File: src/rtl/alu_pkg.sv
// Shared constants for the execute stage: opcodes, FSM states, flag bits.
`timescale 1ns/1ps
package alu_pkg;

  localparam logic [3:0] OP_NOP = 4'd0;
  localparam logic [3:0] OP_ADD = 4'd1;
  localparam logic [3:0] OP_SUB = 4'd2;
  localparam logic [3:0] OP_AND = 4'd3;
  localparam logic [3:0] OP_OR  = 4'd4;
  localparam logic [3:0] OP_XOR = 4'd5;
  localparam logic [3:0] OP_NOT = 4'd6;
  localparam logic [3:0] OP_SHL = 4'd7;
  localparam logic [3:0] OP_SHR = 4'd8;
  localparam logic [3:0] OP_MUL = 4'd9;
  localparam logic [3:0] OP_CMP = 4'd10;
  localparam logic [3:0] OP_MOV = 4'd11;

  localparam logic [1:0] ST_IDLE = 2'd0;
  localparam logic [1:0] ST_MUL  = 2'd1;
  localparam logic [1:0] ST_DONE = 2'd2;

  localparam int FLG_ZERO  = 0;
  localparam int FLG_CARRY = 1;
  localparam int FLG_NEG   = 2;

  function automatic logic op_writes(input logic [3:0] op);
    return ((op >= OP_ADD) && (op <= OP_MUL)) || (op == OP_MOV);
  endfunction

endpackage

File: src/rtl/alu_exec_mul_seq.sv
// Iterative shift-add multiplier: 16 steps, the first taken on the start edge.
`timescale 1ns/1ps
module mul_seq #(
  parameter int WIDTH = 16
) (
  input  logic               clk,
  input  logic               rst,
  input  logic               start,
  input  logic [WIDTH-1:0]   a,
  input  logic [WIDTH-1:0]   b,
  output logic               done,
  output logic [2*WIDTH-1:0] product,
  output logic [3:0]         step
);

  logic               busy_q, busy_d;
  logic               done_q, done_d;
  logic [3:0]         step_q, step_d;
  logic [2*WIDTH-1:0] mcand_q, mcand_d;
  logic [WIDTH-1:0]   mplier_q, mplier_d;
  logic [2*WIDTH-1:0] prod_q, prod_d;

  always_comb begin
    busy_d   = busy_q;
    done_d   = 1'b0;
    step_d   = step_q;
    mcand_d  = mcand_q;
    mplier_d = mplier_q;
    prod_d   = prod_q;
    if (start) begin
      busy_d   = 1'b1;
      step_d   = 4'd1;
      prod_d   = b[0] ? {{WIDTH{1'b0}}, a} : '0;
      mcand_d  = {{WIDTH{1'b0}}, a} << 1;
      mplier_d = b >> 1;
    end else if (busy_q) begin
      if (mplier_q[0]) prod_d = prod_q + mcand_q;
      mcand_d  = mcand_q << 1;
      mplier_d = mplier_q >> 1;
      step_d   = step_q + 4'd1;
      // step wraps to 0 as the final partial product lands
      if (step_q == 4'd15) begin
        busy_d = 1'b0;
        done_d = 1'b1;
      end
    end
  end

  always_ff @(posedge clk or negedge rst) begin
    if (!rst) begin
      busy_q   <= 1'b0;
      done_q   <= 1'b0;
      step_q   <= '0;
      mcand_q  <= '0;
      mplier_q <= '0;
      prod_q   <= '0;
    end else begin
      busy_q   <= busy_d;
      done_q   <= done_d;
      step_q   <= step_d;
      mcand_q  <= mcand_d;
      mplier_q <= mplier_d;
      prod_q   <= prod_d;
    end
  end

  assign done    = done_q;
  assign product = prod_q;
  assign step    = step_q;

endmodule

File: src/rtl/alu_exec.sv
// Execute stage: single-cycle ALU ops plus a 16-step multiplier,
// valid/ready on both sides, all outputs registered.
`timescale 1ns/1ps
module alu_exec
  import alu_pkg::*;
#(
  parameter int WIDTH  = 16,
  parameter int RIDX_W = 6
) (
  input  logic              clk,
  input  logic              rst,
  input  logic              in_valid,
  output logic              in_ready,
  input  logic [3:0]        in_opcode,
  input  logic [WIDTH-1:0]  in_a,
  input  logic [WIDTH-1:0]  in_b,
  input  logic [RIDX_W-1:0] in_dst,
  output logic              out_valid,
  input  logic              out_ready,
  output logic [WIDTH-1:0]  out_result,
  output logic [RIDX_W-1:0] out_dst,
  output logic              out_wr_en,
  output logic [2:0]        out_flags,
  output logic              out_err
);

  logic [1:0]        state_q, state_d;
  logic              rdy_q, rdy_d;
  logic              out_valid_q, out_valid_d;
  logic [WIDTH-1:0]  out_result_q, out_result_d;
  logic [RIDX_W-1:0] out_dst_q, out_dst_d;
  logic              out_wr_en_q, out_wr_en_d;
  logic [2:0]        out_flags_q, out_flags_d;
  logic              out_err_q, out_err_d;

  logic               mul_start;
  logic               mul_done;
  logic [2*WIDTH-1:0] mul_prod;
  logic [3:0]         mul_step;

  logic [WIDTH:0]    ext;
  logic [WIDTH-1:0]  alu_res;
  logic              alu_cy;
  logic              alu_err;
  logic [3:0]        sh;

  mul_seq #(.WIDTH(WIDTH)) u_mul (
    .clk     (clk),
    .rst     (rst),
    .start   (mul_start),
    .a       (in_a),
    .b       (in_b),
    .done    (mul_done),
    .product (mul_prod),
    .step    (mul_step)
  );

  always_comb begin
    ext     = '0;
    alu_res = '0;
    alu_cy  = 1'b0;
    alu_err = 1'b0;
    sh      = in_b[3:0];
    unique case (in_opcode)
      OP_NOP, OP_MUL: ;
      OP_ADD: begin
        ext     = {1'b0, in_a} + {1'b0, in_b};
        alu_res = ext[WIDTH-1:0];
        alu_cy  = ext[WIDTH];
      end
      OP_SUB, OP_CMP: begin
        alu_res = in_a - in_b;
        alu_cy  = (in_a < in_b);
      end
      OP_AND: alu_res = in_a & in_b;
      OP_OR:  alu_res = in_a | in_b;
      OP_XOR: alu_res = in_a ^ in_b;
      OP_NOT: alu_res = ~in_a;
      // extra bit above/below catches the last bit shifted out
      OP_SHL: begin
        ext     = {1'b0, in_a} << sh;
        alu_res = ext[WIDTH-1:0];
        alu_cy  = ext[WIDTH];
      end
      OP_SHR: begin
        ext     = {in_a, 1'b0} >> sh;
        alu_res = ext[WIDTH:1];
        alu_cy  = ext[0];
      end
      OP_MOV: alu_res = in_b;
      default: alu_err = 1'b1;
    endcase
  end

  always_comb begin
    state_d      = state_q;
    out_valid_d  = out_valid_q;
    out_result_d = out_result_q;
    out_dst_d    = out_dst_q;
    out_wr_en_d  = out_wr_en_q;
    out_flags_d  = out_flags_q;
    out_err_d    = out_err_q;
    mul_start    = 1'b0;
    unique case (state_q)
      ST_IDLE: begin
        if (in_valid) begin
          out_dst_d = in_dst;
          if (in_opcode == OP_MUL) begin
            state_d   = ST_MUL;
            mul_start = 1'b1;
          end else begin
            state_d                = ST_DONE;
            out_valid_d            = 1'b1;
            out_result_d           = alu_res;
            out_wr_en_d            = op_writes(in_opcode);
            out_err_d              = alu_err;
            out_flags_d[FLG_NEG]   = alu_res[WIDTH-1];
            out_flags_d[FLG_CARRY] = alu_cy;
            out_flags_d[FLG_ZERO]  = (alu_res == '0);
          end
        end
      end
      ST_MUL: begin
        if (mul_done && (mul_step == 4'd0)) begin
          state_d                = ST_DONE;
          out_valid_d            = 1'b1;
          out_result_d           = mul_prod[WIDTH-1:0];
          out_wr_en_d            = 1'b1;
          out_err_d              = 1'b0;
          out_flags_d[FLG_NEG]   = mul_prod[WIDTH-1];
          out_flags_d[FLG_CARRY] = |mul_prod[2*WIDTH-1:WIDTH];
          out_flags_d[FLG_ZERO]  = (mul_prod[WIDTH-1:0] == '0);
        end
      end
      ST_DONE: begin
        if (out_ready) begin
          state_d     = ST_IDLE;
          out_valid_d = 1'b0;
        end
      end
      default: state_d = ST_IDLE;
    endcase
    rdy_d = (state_d == ST_IDLE);
  end

  always_ff @(posedge clk or negedge rst) begin
    if (!rst) begin
      state_q      <= ST_IDLE;
      rdy_q        <= 1'b1;
      out_valid_q  <= 1'b0;
      out_result_q <= '0;
      out_dst_q    <= '0;
      out_wr_en_q  <= 1'b0;
      out_flags_q  <= '0;
      out_err_q    <= 1'b0;
    end else begin
      state_q      <= state_d;
      rdy_q        <= rdy_d;
      out_valid_q  <= out_valid_d;
      out_result_q <= out_result_d;
      out_dst_q    <= out_dst_d;
      out_wr_en_q  <= out_wr_en_d;
      out_flags_q  <= out_flags_d;
      out_err_q    <= out_err_d;
    end
  end

  assign in_ready   = rdy_q;
  assign out_valid  = out_valid_q;
  assign out_result = out_result_q;
  assign out_dst    = out_dst_q;
  assign out_wr_en  = out_wr_en_q;
  assign out_flags  = out_flags_q;
  assign out_err    = out_err_q;

endmodule
File: config.mk
export PLATFORM = ihp-sg13g2
export DESIGN_NAME = alu_exec
export DESIGN_NICKNAME = d
export VERILOG_FILES = /design/src/rtl/alu_pkg.sv /design/src/rtl/alu_exec_mul_seq.sv /design/src/rtl/alu_exec.sv
export SDC_FILE = /design/constraint.sdc
export NUM_CORES = 1
export LEC_CHECK = 0
export BUFFER_PORTS_ARGS = -buffer_cell sg13g2_buf_2
export CORE_MARGIN = 35
export CORE_UTILIZATION = 57
export CTS_CLUSTER_DIAMETER = 50
export DETAILED_ROUTE_END_ITERATION = 6
export PLACE_DENSITY = 0.77
export SLEW_MARGIN = 0
export SYNTH_ARGS = -nofsm -noshare
export SYNTH_HDL_FRONTEND = slang
export SYNTH_HIERARCHICAL = 1
export SYNTH_SLANG_ARGS = --single-unit
File: constraint.sdc
create_clock -name clk -period 2.03 [get_ports clk]
set_input_delay 0.1015 -clock clk [delete_from_list [all_inputs] [get_ports clk]]
set_output_delay 0.1015 -clock clk [all_outputs]
set_load 0.1 [all_outputs]
## After elaboration in Yosys (flattened, before gate mapping)

Cells that the tools add are included.

- $add $sub $neg: 4
- Order comparisons: 3
- Eq/ne operators: 18
- Shifts and indexed selects: 2
- Muxes and demuxes: 47
- Bitwise gates (word level): 4
- Reductions and logical operators: 20

Operator list:

| cell | number |
|---|---|
| $mux W32 | 5 |
| $pmux W16 S9 | 1 |
| $mux W16 | 6 |
| $add A32 B32 Y32 | 1 |
| $logic_not A16 Y1 | 2 |
| $pmux W16 S2 | 1 |
| $eq A4 B4 Y1 const B | 5 |
| $mux W1 | 19 |
| $add A16 B16 Y17 | 1 |
| $shl A16 B4 Y17 | 1 |
| $shr A17 B4 Y17 | 1 |
| $and A16 B16 Y16 | 1 |
| $eq A4 B3 Y1 const B | 4 |
| $lt A16 B16 Y1 | 1 |
| $not A16 Y16 | 1 |
| $or A16 B16 Y16 | 1 |
| $reduce_or A16 Y1 | 1 |
| $sub A16 B16 Y16 | 1 |
| $xor A16 B16 Y16 | 1 |
| $reduce_or A12 Y1 | 1 |
| $mux W3 | 3 |
| $eq A4 B2 Y1 const B | 2 |
| $logic_not A4 Y1 | 2 |
| $mux W2 | 4 |
| 22 further kinds | 32 |

- Register bits after elaboration: 117
- Bits of input ports: 46
- Output and inout bits: 29
- Logic and storage cells: 112

## Logic depth before layout (Yosys ltp)

Gate-level depths: netlist of the first run.

- Word-level depth: 7
- Mapped depth: 15
- Gate-level depth less buffers: 14

## Modules after synthesis

The synthesis of the first run kept the hierarchy.

Modules (own cells, without submodules):

| module | times used | cells each | area each (um^2) | sequential area each (um^2) |
|---|---|---|---|---|
| alu_exec | 1 | 900 | 10862.0 | 1469.7 |
| mul_seq | 1 | 661 | 9570.8 | 4115.1 |

## Worst setup path after synthesis of the first run

OpenSTA, ideal clock, no wires.

- Path kind: flip-flop to flip-flop
- Start point: register u_mul.prod_q[4], in the netlist u_mul/product[4]
- End point: register u_mul.prod_q[29], in the netlist u_mul/product[29]
- Library setup time: 0.120 ns
- Arrival: 2.030 ns
- Required time: 1.910 ns
- Path slack: -0.120 ns
- Stages on the path, launching flop included: 16
- Path buffers: 1
- Period minus slack after synthesis: 2.150 ns
- Cell sequence: dfrbpq_1 buf_4 a21o_1 a221oi_1 or3_1 nand3_1 a221oi_1 nand4_1 nand4_1 nand4_1 a221oi_1 o21ai_1 xnor2_1 nor2_2 xnor2_1 nor2_1

- Word-level cells in the longest chain between the ends: 4

Ends and longest elaborated chain:

| element | line | text |
|---|---|---|
| start, declared | alu_exec_mul_seq.sv:21 | `logic [2*WIDTH-1:0] prod_q, prod_d;` |
| start signal, assigned | alu_exec_mul_seq.sv:63 | `prod_q <= prod_d;` |
| $add A32 B32 Y32 | alu_exec_mul_seq.sv:37 | `if (mplier_q[0]) prod_d = prod_q + mcand_q;` |
| $mux W32 | alu_exec_mul_seq.sv:37 |  |
| $mux W32 | alu_exec_mul_seq.sv:36 | `end else if (busy_q) begin` |
| $mux W32 | alu_exec_mul_seq.sv:30 | `if (start) begin` |

Every way passes these cells. The select of a mux whose other input is x is not followed.
A chain may end at the register's enable or synchronous reset.

## Worst setup path after layout of the first run

- Start point: register u_mul.prod_q[4], in the netlist u_mul/product[4]
- End point: register u_mul.prod_q[11], in the netlist u_mul/product[11]

The elaborated chain is that of the path after synthesis.

==> results_dict.tcl, run 1 <==
set metrics [dict create \
    rows 49 \
    nFillCells 1676 \
    gp_congestion 0.574 \
    cp_slowest_cell "nor4_2" \
    hpwl_mm 43.4 \
    nWellTaps 0 \
    drt_iter0_drc 1224 \
    h-tree-depth 5 \
    area_growth_syn_to_layout_pct 22.2 \
    grt_util_all_layers_pct 10.6 \
    worst_ep_required_time_ps 2260 \
    fp.dieW_um 259 \
    routed-wl-metal4_mm 5.55 \
    synth_nets 1607 \
    crit_chain "buf_2 > xnor2_1 > nor4_2 > buf_1 > nand4_1 > nand3_1 > buf_1 > buf_1 > buf_1 > buf_1 > buf_1 > buf_1 > buf_1 > buf_1 > buf_1 > nand2b_2 > a21oi_1 > or2_1 > o21ai_1 > xnor2_1 > nor2_2 > xnor2_1 > o21ai_1" \
    cts-root-buf "buf_8" \
    crit_arrival_ps 2610 \
    slowest_delay_ps 200 \
    vias_per_cell 6.71 \
    final_util_pct 71.3 \
    grt_pass1_wl_mm 86.1 \
    multi_input_area_um2 13100 \
    layout.area.seq_um2 5590 \
    drv_fanout 1 \
    num_io_pins 75 \
    maxCapViolCount 0 \
    power_density_nw_per_um2 526 \
    core_um2 35000 \
    grt_max_degree 17 \
    status "finished, violations left" \
    first_global_vias 12600 \
    syn_area_um2 20400 \
    clockBufferDepth 3 \
    slew_headroom_pct 85.2 \
    final_cell_mix "buf_1 (408), nand2_1 (176), o21ai_1 (159), nor2_1 (128), buf_2 (128)" \
    p_leak_nw 800 \
    ir_worst_vdd_mv 8.30 \
    skew_ps 11.3 \
    drc_errors 0 \
    gr-total-overflow 0 \
    worst_pin_slew_ps 371 \
    ys_ff_latch 114 \
    cts.sinks 114 \
    critPathMostFrequentCell "buf_1" \
    cp.buffers_inverters 11 \
    drt.antenna.violating_nets 0 \
    critPathTopFamily "buffers and inverters" \
    end_kind "flop" \
    period_needed_ps 2380 \
    tritoncts "built" \
    fp.dieH_um 259 \
    finalSetupViolCount 19 \
    worst-setup-path-type "reg -> reg" \
    hold_violations 0 \
    startpoint_type "flop" \
    ys_seq_area_share_pct 27.3 \
    wl_metal2_mm 26.7 \
    layout-drive-gt1-share_pct 11.1 \
    instances_no_fill 2023 \
    n_antenna_cell 0 \
    drtPass1Iterations 5 \
    synth.avg_cell_area_um2 13.1 \
    hold_class "in -> reg" \
    dp.cells 1929 \
    numCtsBuffers 49 \
    ys.flop_type "dfrbpq_1" \
    numPortBuffers 74 \
    clk_latency_ps 370 \
    fin_ws_ps -354 \
    fmax_mhz 420 \
    slew_violations 0 \
    clk_pin_slew_ps 20 \
    final_common_cell "buf_1" \
    critPathMaxFanout 3 \
    num-nets-final 2057 \
    die_area_um2 67300 \
    setup_tns_ps -4220 \
    ys_warn_count 4 \
    drt_wl_total_mm 56.5 \
    initial_utilization_pct 58.3 \
    rsz0062_at_grt "yes" \
    wire_per_inst_um 27.9 \
    synth.distinct_cells 39 \
    fin_crit_sh_pct 117 \
    dr_wl_metal3_mm 24.1 \
    num_vias 13600 \
    synthCells 1561 \
    antenna_found_initial 0 \
    violations "fanout limit, setup timing" \
]
what timing repair did:
action / 4_1_cts / 5_1_grt
setup buffers: 19 / 8
pin swaps: 15 / 33
endpoints found under the hold margin: 9 / 0
hold buffers: 8 / 0
setup endpoints to repair: 14 / 21
gates resized for setup: 10 / 19
routing by layer:
layer / vias up / track usage [%] / part of all wire, %
Metal4: 21 / 0.499 / 9.8
Metal1: 6453 / - / -
Metal3: 866 / 16.2 / 43
Metal2: 6239 / 26.6 / 47
Metal5: - / 0 / 0.32
worst min-delay path: stages:
cell	delay (ps)
buf_2	120
nand2_1	60
o21ai_1	50
cell type report:
type	instances	area share, %
multi-input combinational	1242	52.3
sequential	114	22.4
timing repair buffer	556	18.0
clock inverter	14	0.305
inverter	48	1.05
clock buffer	49	6.02
through the flow:
step / total power [W] / hold slack (ps) / setup slack (ps) / area [µm²]
floorplan: 0.00806 / 197 / -26.2 / 20400
global placement: 0.00928 / 288 / -133 / 23000
detailed placement: 0.00943 / 292 / -281 / 23000
CTS: 0.0129 / 3.59 / -225 / 24900
global route: 0.0137 / 1.24 / -512 / 25000
finish: 0.0131 / 15.4 / -354 / 25000
cells in the mapped netlist (38+ instances only):
master | n | area [µm²]
a21oi_1 | 126 | 1140
a221oi_1 | 40 | 581
and2_1 | 38 | 345
buf_1 | 98 | 711
dfrbpq_1 | 114 | 5580
inv_1 | 48 | 261
mux2_1 | 61 | 1110
nand2_1 | 177 | 1280
nand2b_1 | 52 | 472
nand3_1 | 60 | 544
nor2_1 | 134 | 973
nor2b_1 | 61 | 553
nor3_1 | 40 | 363
o21ai_1 | 159 | 1440
xnor2_1 | 60 | 871
worst paths after layout:
| path | startpoint | cells past startpoint | to | slack [ps] |
|---|---|---|---|---|
| max | u_mul/product[4] | 23 | u_mul/product[11] | -350 |
| min | in_b[9] | 3 | u_mul/mplier_q[8] | 20 |
| max reg2reg | u_mul/product[4] | 23 | u_mul/product[11] | -350 |
| min reg2reg | out_result[8] | 2 | out_result[8] | 310 |
| max in group asynchronous | rst | 3 | out_flags[1] | 1450 |
| min in group asynchronous | rst | 2 | u_mul/product[29] | 150 |
sequential cells by signal, summed over array words and instances (netlist names), 2 cells and up:
register / flops
u_mul/product: 32
u_mul/mcand_q: 31
out_result: 16
u_mul/mplier_q: 15
out_dst: 6
u_mul/step: 4
out_flags: 2
state_q: 2
where the power goes:
part	internal [W]	switching [W]	total, W
registers	0.00431	0.000582	0.00489
clock network	0.00235	0.000967	0.00332
logic	0.00198	0.00294	0.00492
total	0.00864	0.00449	0.0131
logic make-up (layout without fill, tap and decap cells):
kind of cell	count (synthesis)	count (layout)	synth area share [%]
multiplexers	83	83	9.08
buffers and inverters	205	667	9.23
AO/OA/AOI/OAI	386	386	19.1
XOR/XNOR	86	86	6.11
AND/OR/NAND/NOR	687	687	29.2
flip-flops	114	114	27.3
Power figures use the tool's default switching activity.
==> run 2: changes to the inputs <==
--- a/config.mk
+++ b/config.mk
@@ -11,6 +11,7 @@
 export CTS_CLUSTER_DIAMETER = 50
 export DETAILED_ROUTE_END_ITERATION = 6
 export PLACE_DENSITY = 0.77
+export SETUP_SLACK_MARGIN = 0.2
 export SLEW_MARGIN = 0
 export SYNTH_ARGS = -nofsm -noshare
 export SYNTH_HDL_FRONTEND = slang
==> run 2 against run 1 <==
The run still ends with fanout limit, setup timing unresolved. Total power up 1.2%. Wire length up 1.4%. Critical endpoint is now u_mul/product[29]. Fmax decreased by 2.0%. Largest cell class unchanged. Sequential power hardly changed.
==> results_dict.tcl, run 2 (same netlist as run 1, synthesis figures left out) <==
set metrics [dict create \
    status "finished, violations left" \
    violations "fanout limit, setup timing" \
    routed-wl-metal4_mm 5.47 \
    cp.buffers_inverters 4 \
    final_util_pct 72.1 \
    skew_ps 9.00 \
    cts-root-buf "buf_8" \
    dr_wl_metal3_mm 24.5 \
    grt_util_all_layers_pct 10.7 \
    drt_wl_total_mm 57.3 \
    hold_violations 0 \
    cts.sinks 114 \
    ir_worst_vdd_mv 11.2 \
    worst_pin_slew_ps 408 \
    drt.antenna.violating_nets 0 \
    num-nets-final 2071 \
    grt_pass1_wl_mm 87.6 \
    first_global_vias 12800 \
    initial_utilization_pct 58.3 \
    hpwl_mm 44.3 \
    rsz0062_at_grt "yes" \
    crit_chain "buf_2 > nand4_1 > nand4_1 > a22oi_1 > nor2b_1 > nor4_2 > buf_2 > nand4_1 > buf_2 > nand4_1 > nand3_1 > buf_1 > a221oi_1 > o21ai_1 > xnor2_1 > nor2_2 > xnor2_1 > nor2_1" \
    core_um2 35000 \
    worst-setup-path-type "reg -> reg" \
    dp.cells 1931 \
    numCtsBuffers 49 \
    crit_arrival_ps 2670 \
    critPathMostFrequentCell "nand4_1" \
    maxCapViolCount 0 \
    clockBufferDepth 3 \
    n_antenna_cell 0 \
    power_density_nw_per_um2 526 \
    wl_metal2_mm 27.3 \
    final_cell_mix "buf_1 (401), nand2_1 (174), o21ai_1 (159), buf_2 (141), nor2_1 (127)" \
    rows 49 \
    gp_congestion 0.587 \
    num_vias 13700 \
    largest_reg_flops 32 \
    slew_headroom_pct 83.7 \
    drc_errors 0 \
    grt_max_degree 17 \
    drt_iter0_drc 1203 \
    nWellTaps 0 \
    numPortBuffers 74 \
    gr-total-overflow 0 \
    critPathTopFamily "simple AND/OR/NAND/NOR gates" \
    die_area_um2 67300 \
    slew_violations 0 \
    fmax_mhz 411 \
    clk_latency_ps 360 \
    tritoncts "built" \
    critPathMaxFanout 8 \
    finalSetupViolCount 14 \
    fp.dieH_um 259 \
    slowest_delay_ps 210 \
    area_growth_syn_to_layout_pct 23.6 \
    cp_slowest_cell "a221oi_1" \
    fin_crit_sh_pct 120 \
    final_common_cell "buf_1" \
    drv_fanout 1 \
    period_needed_ps 2430 \
    worst_ep_required_time_ps 2270 \
    clk_pin_slew_ps 30 \
    h-tree-depth 5 \
    p_leak_nw 788 \
    layout-drive-gt1-share_pct 12.3 \
    antenna_found_initial 0 \
    fp.dieW_um 259 \
    drtPass1Iterations 5 \
    startpoint_type "flop" \
    vias_per_cell 6.70 \
    top_layer_used "Metal5" \
    instances_no_fill 2038 \
    fin_ws_ps -403 \
    num_io_pins 75 \
    place_ws_ps -240 \
    wire_per_inst_um 28.1 \
    hold_class "in -> reg" \
    end_kind "flop" \
]
[run 2: changes by cell type in the layout (fill, tap and decap cells not counted), moves of 2 or more]
| cell | previous run | this run |
|---|---|---|
| buf_1 | 408 | 401 |
| buf_8 | 40 | 45 |
| nor4_2 | 2 | 4 |
| nand2_2 | 1 | 3 |
| dlygate4sd3_1 | 8 | 11 |
| nor3_1 | 36 | 33 |
| nor4_1 | 17 | 15 |
| nand2_1 | 176 | 174 |
| buf_2 | 128 | 141 |
| nor3_2 | 4 | 7 |
[run 2: metal layers]
layer | up-vias | global-route usage (%)
Metal2 | 6304 | 26.7
Metal4 | 14 | 0.854
Metal1 | 6476 | -
Metal5 | - | 0
Metal3 | 870 | 16.5
[run 2: path summary, 6_finish.rpt]
check	start	to	slack, ps	depth (start not counted)
setup / recovery	u_mul/product[19]	u_mul/product[29]	-400	18
hold / removal	in_b[9]	u_mul/mplier_q[8]	30	3
setup reg to reg	u_mul/product[19]	u_mul/product[29]	-400	18
hold reg to reg	out_result[8]	out_result[8]	310	2
max in group asynchronous	rst	u_mul/mcand_q[9]	1020	5
min in group asynchronous	rst	u_mul/product[29]	360	2
[run 2: through the flow]
step / hold slack (ps) / total power (W) / cell area (µm²) / setup TNS [ps]
final: 34.9 / 0.0133 / 25300 / -3480
after global routing: 14.9 / 0.0139 / 25300 / -5780
after CTS: 18.9 / 0.0131 / 25100 / -2310
after detailed placement: 298 / 0.00958 / 23100 / -1920
after global placement: 287 / 0.00938 / 23100 / -497
after floorplan: 197 / 0.00810 / 20500 / -39.6
[run 2: timing repair]
item / in CTS / in global routing
hold endpoints to repair: 13 / 0
pin swaps: 32 / 34
setup endpoints to repair: 20 / 25
gates resized for setup: 15 / 14
setup buffers: 18 / 14
hold buffers: 11 / 0
[run 2: cell type report]
cell class	instances	area [µm²]
fill	1643	9760
clock inverter	14	76.2
clock buffer	50	1510
inverter	48	261
timing repair buffer	570	4730
multi-input combinational	1242	13100
sequential	114	5590
[run 2: tightest hold or removal path, delay by kind of cell]
| family | cells | cell delay (ps) |
|---|---|---|
| AOI/OAI and AO/OA | 1 | 50 |
| buffers and inverters | 1 | 130 |
| and+or+nand+nor | 1 | 60 |
[run 2: where the power goes]
part	switching (W)	total [W]	internal, W
clock network	0.000952	0.00331	0.00236
registers	0.000547	0.00486	0.00431
logic	0.00304	0.00513	0.00209
total	0.00453	0.0133	0.00876
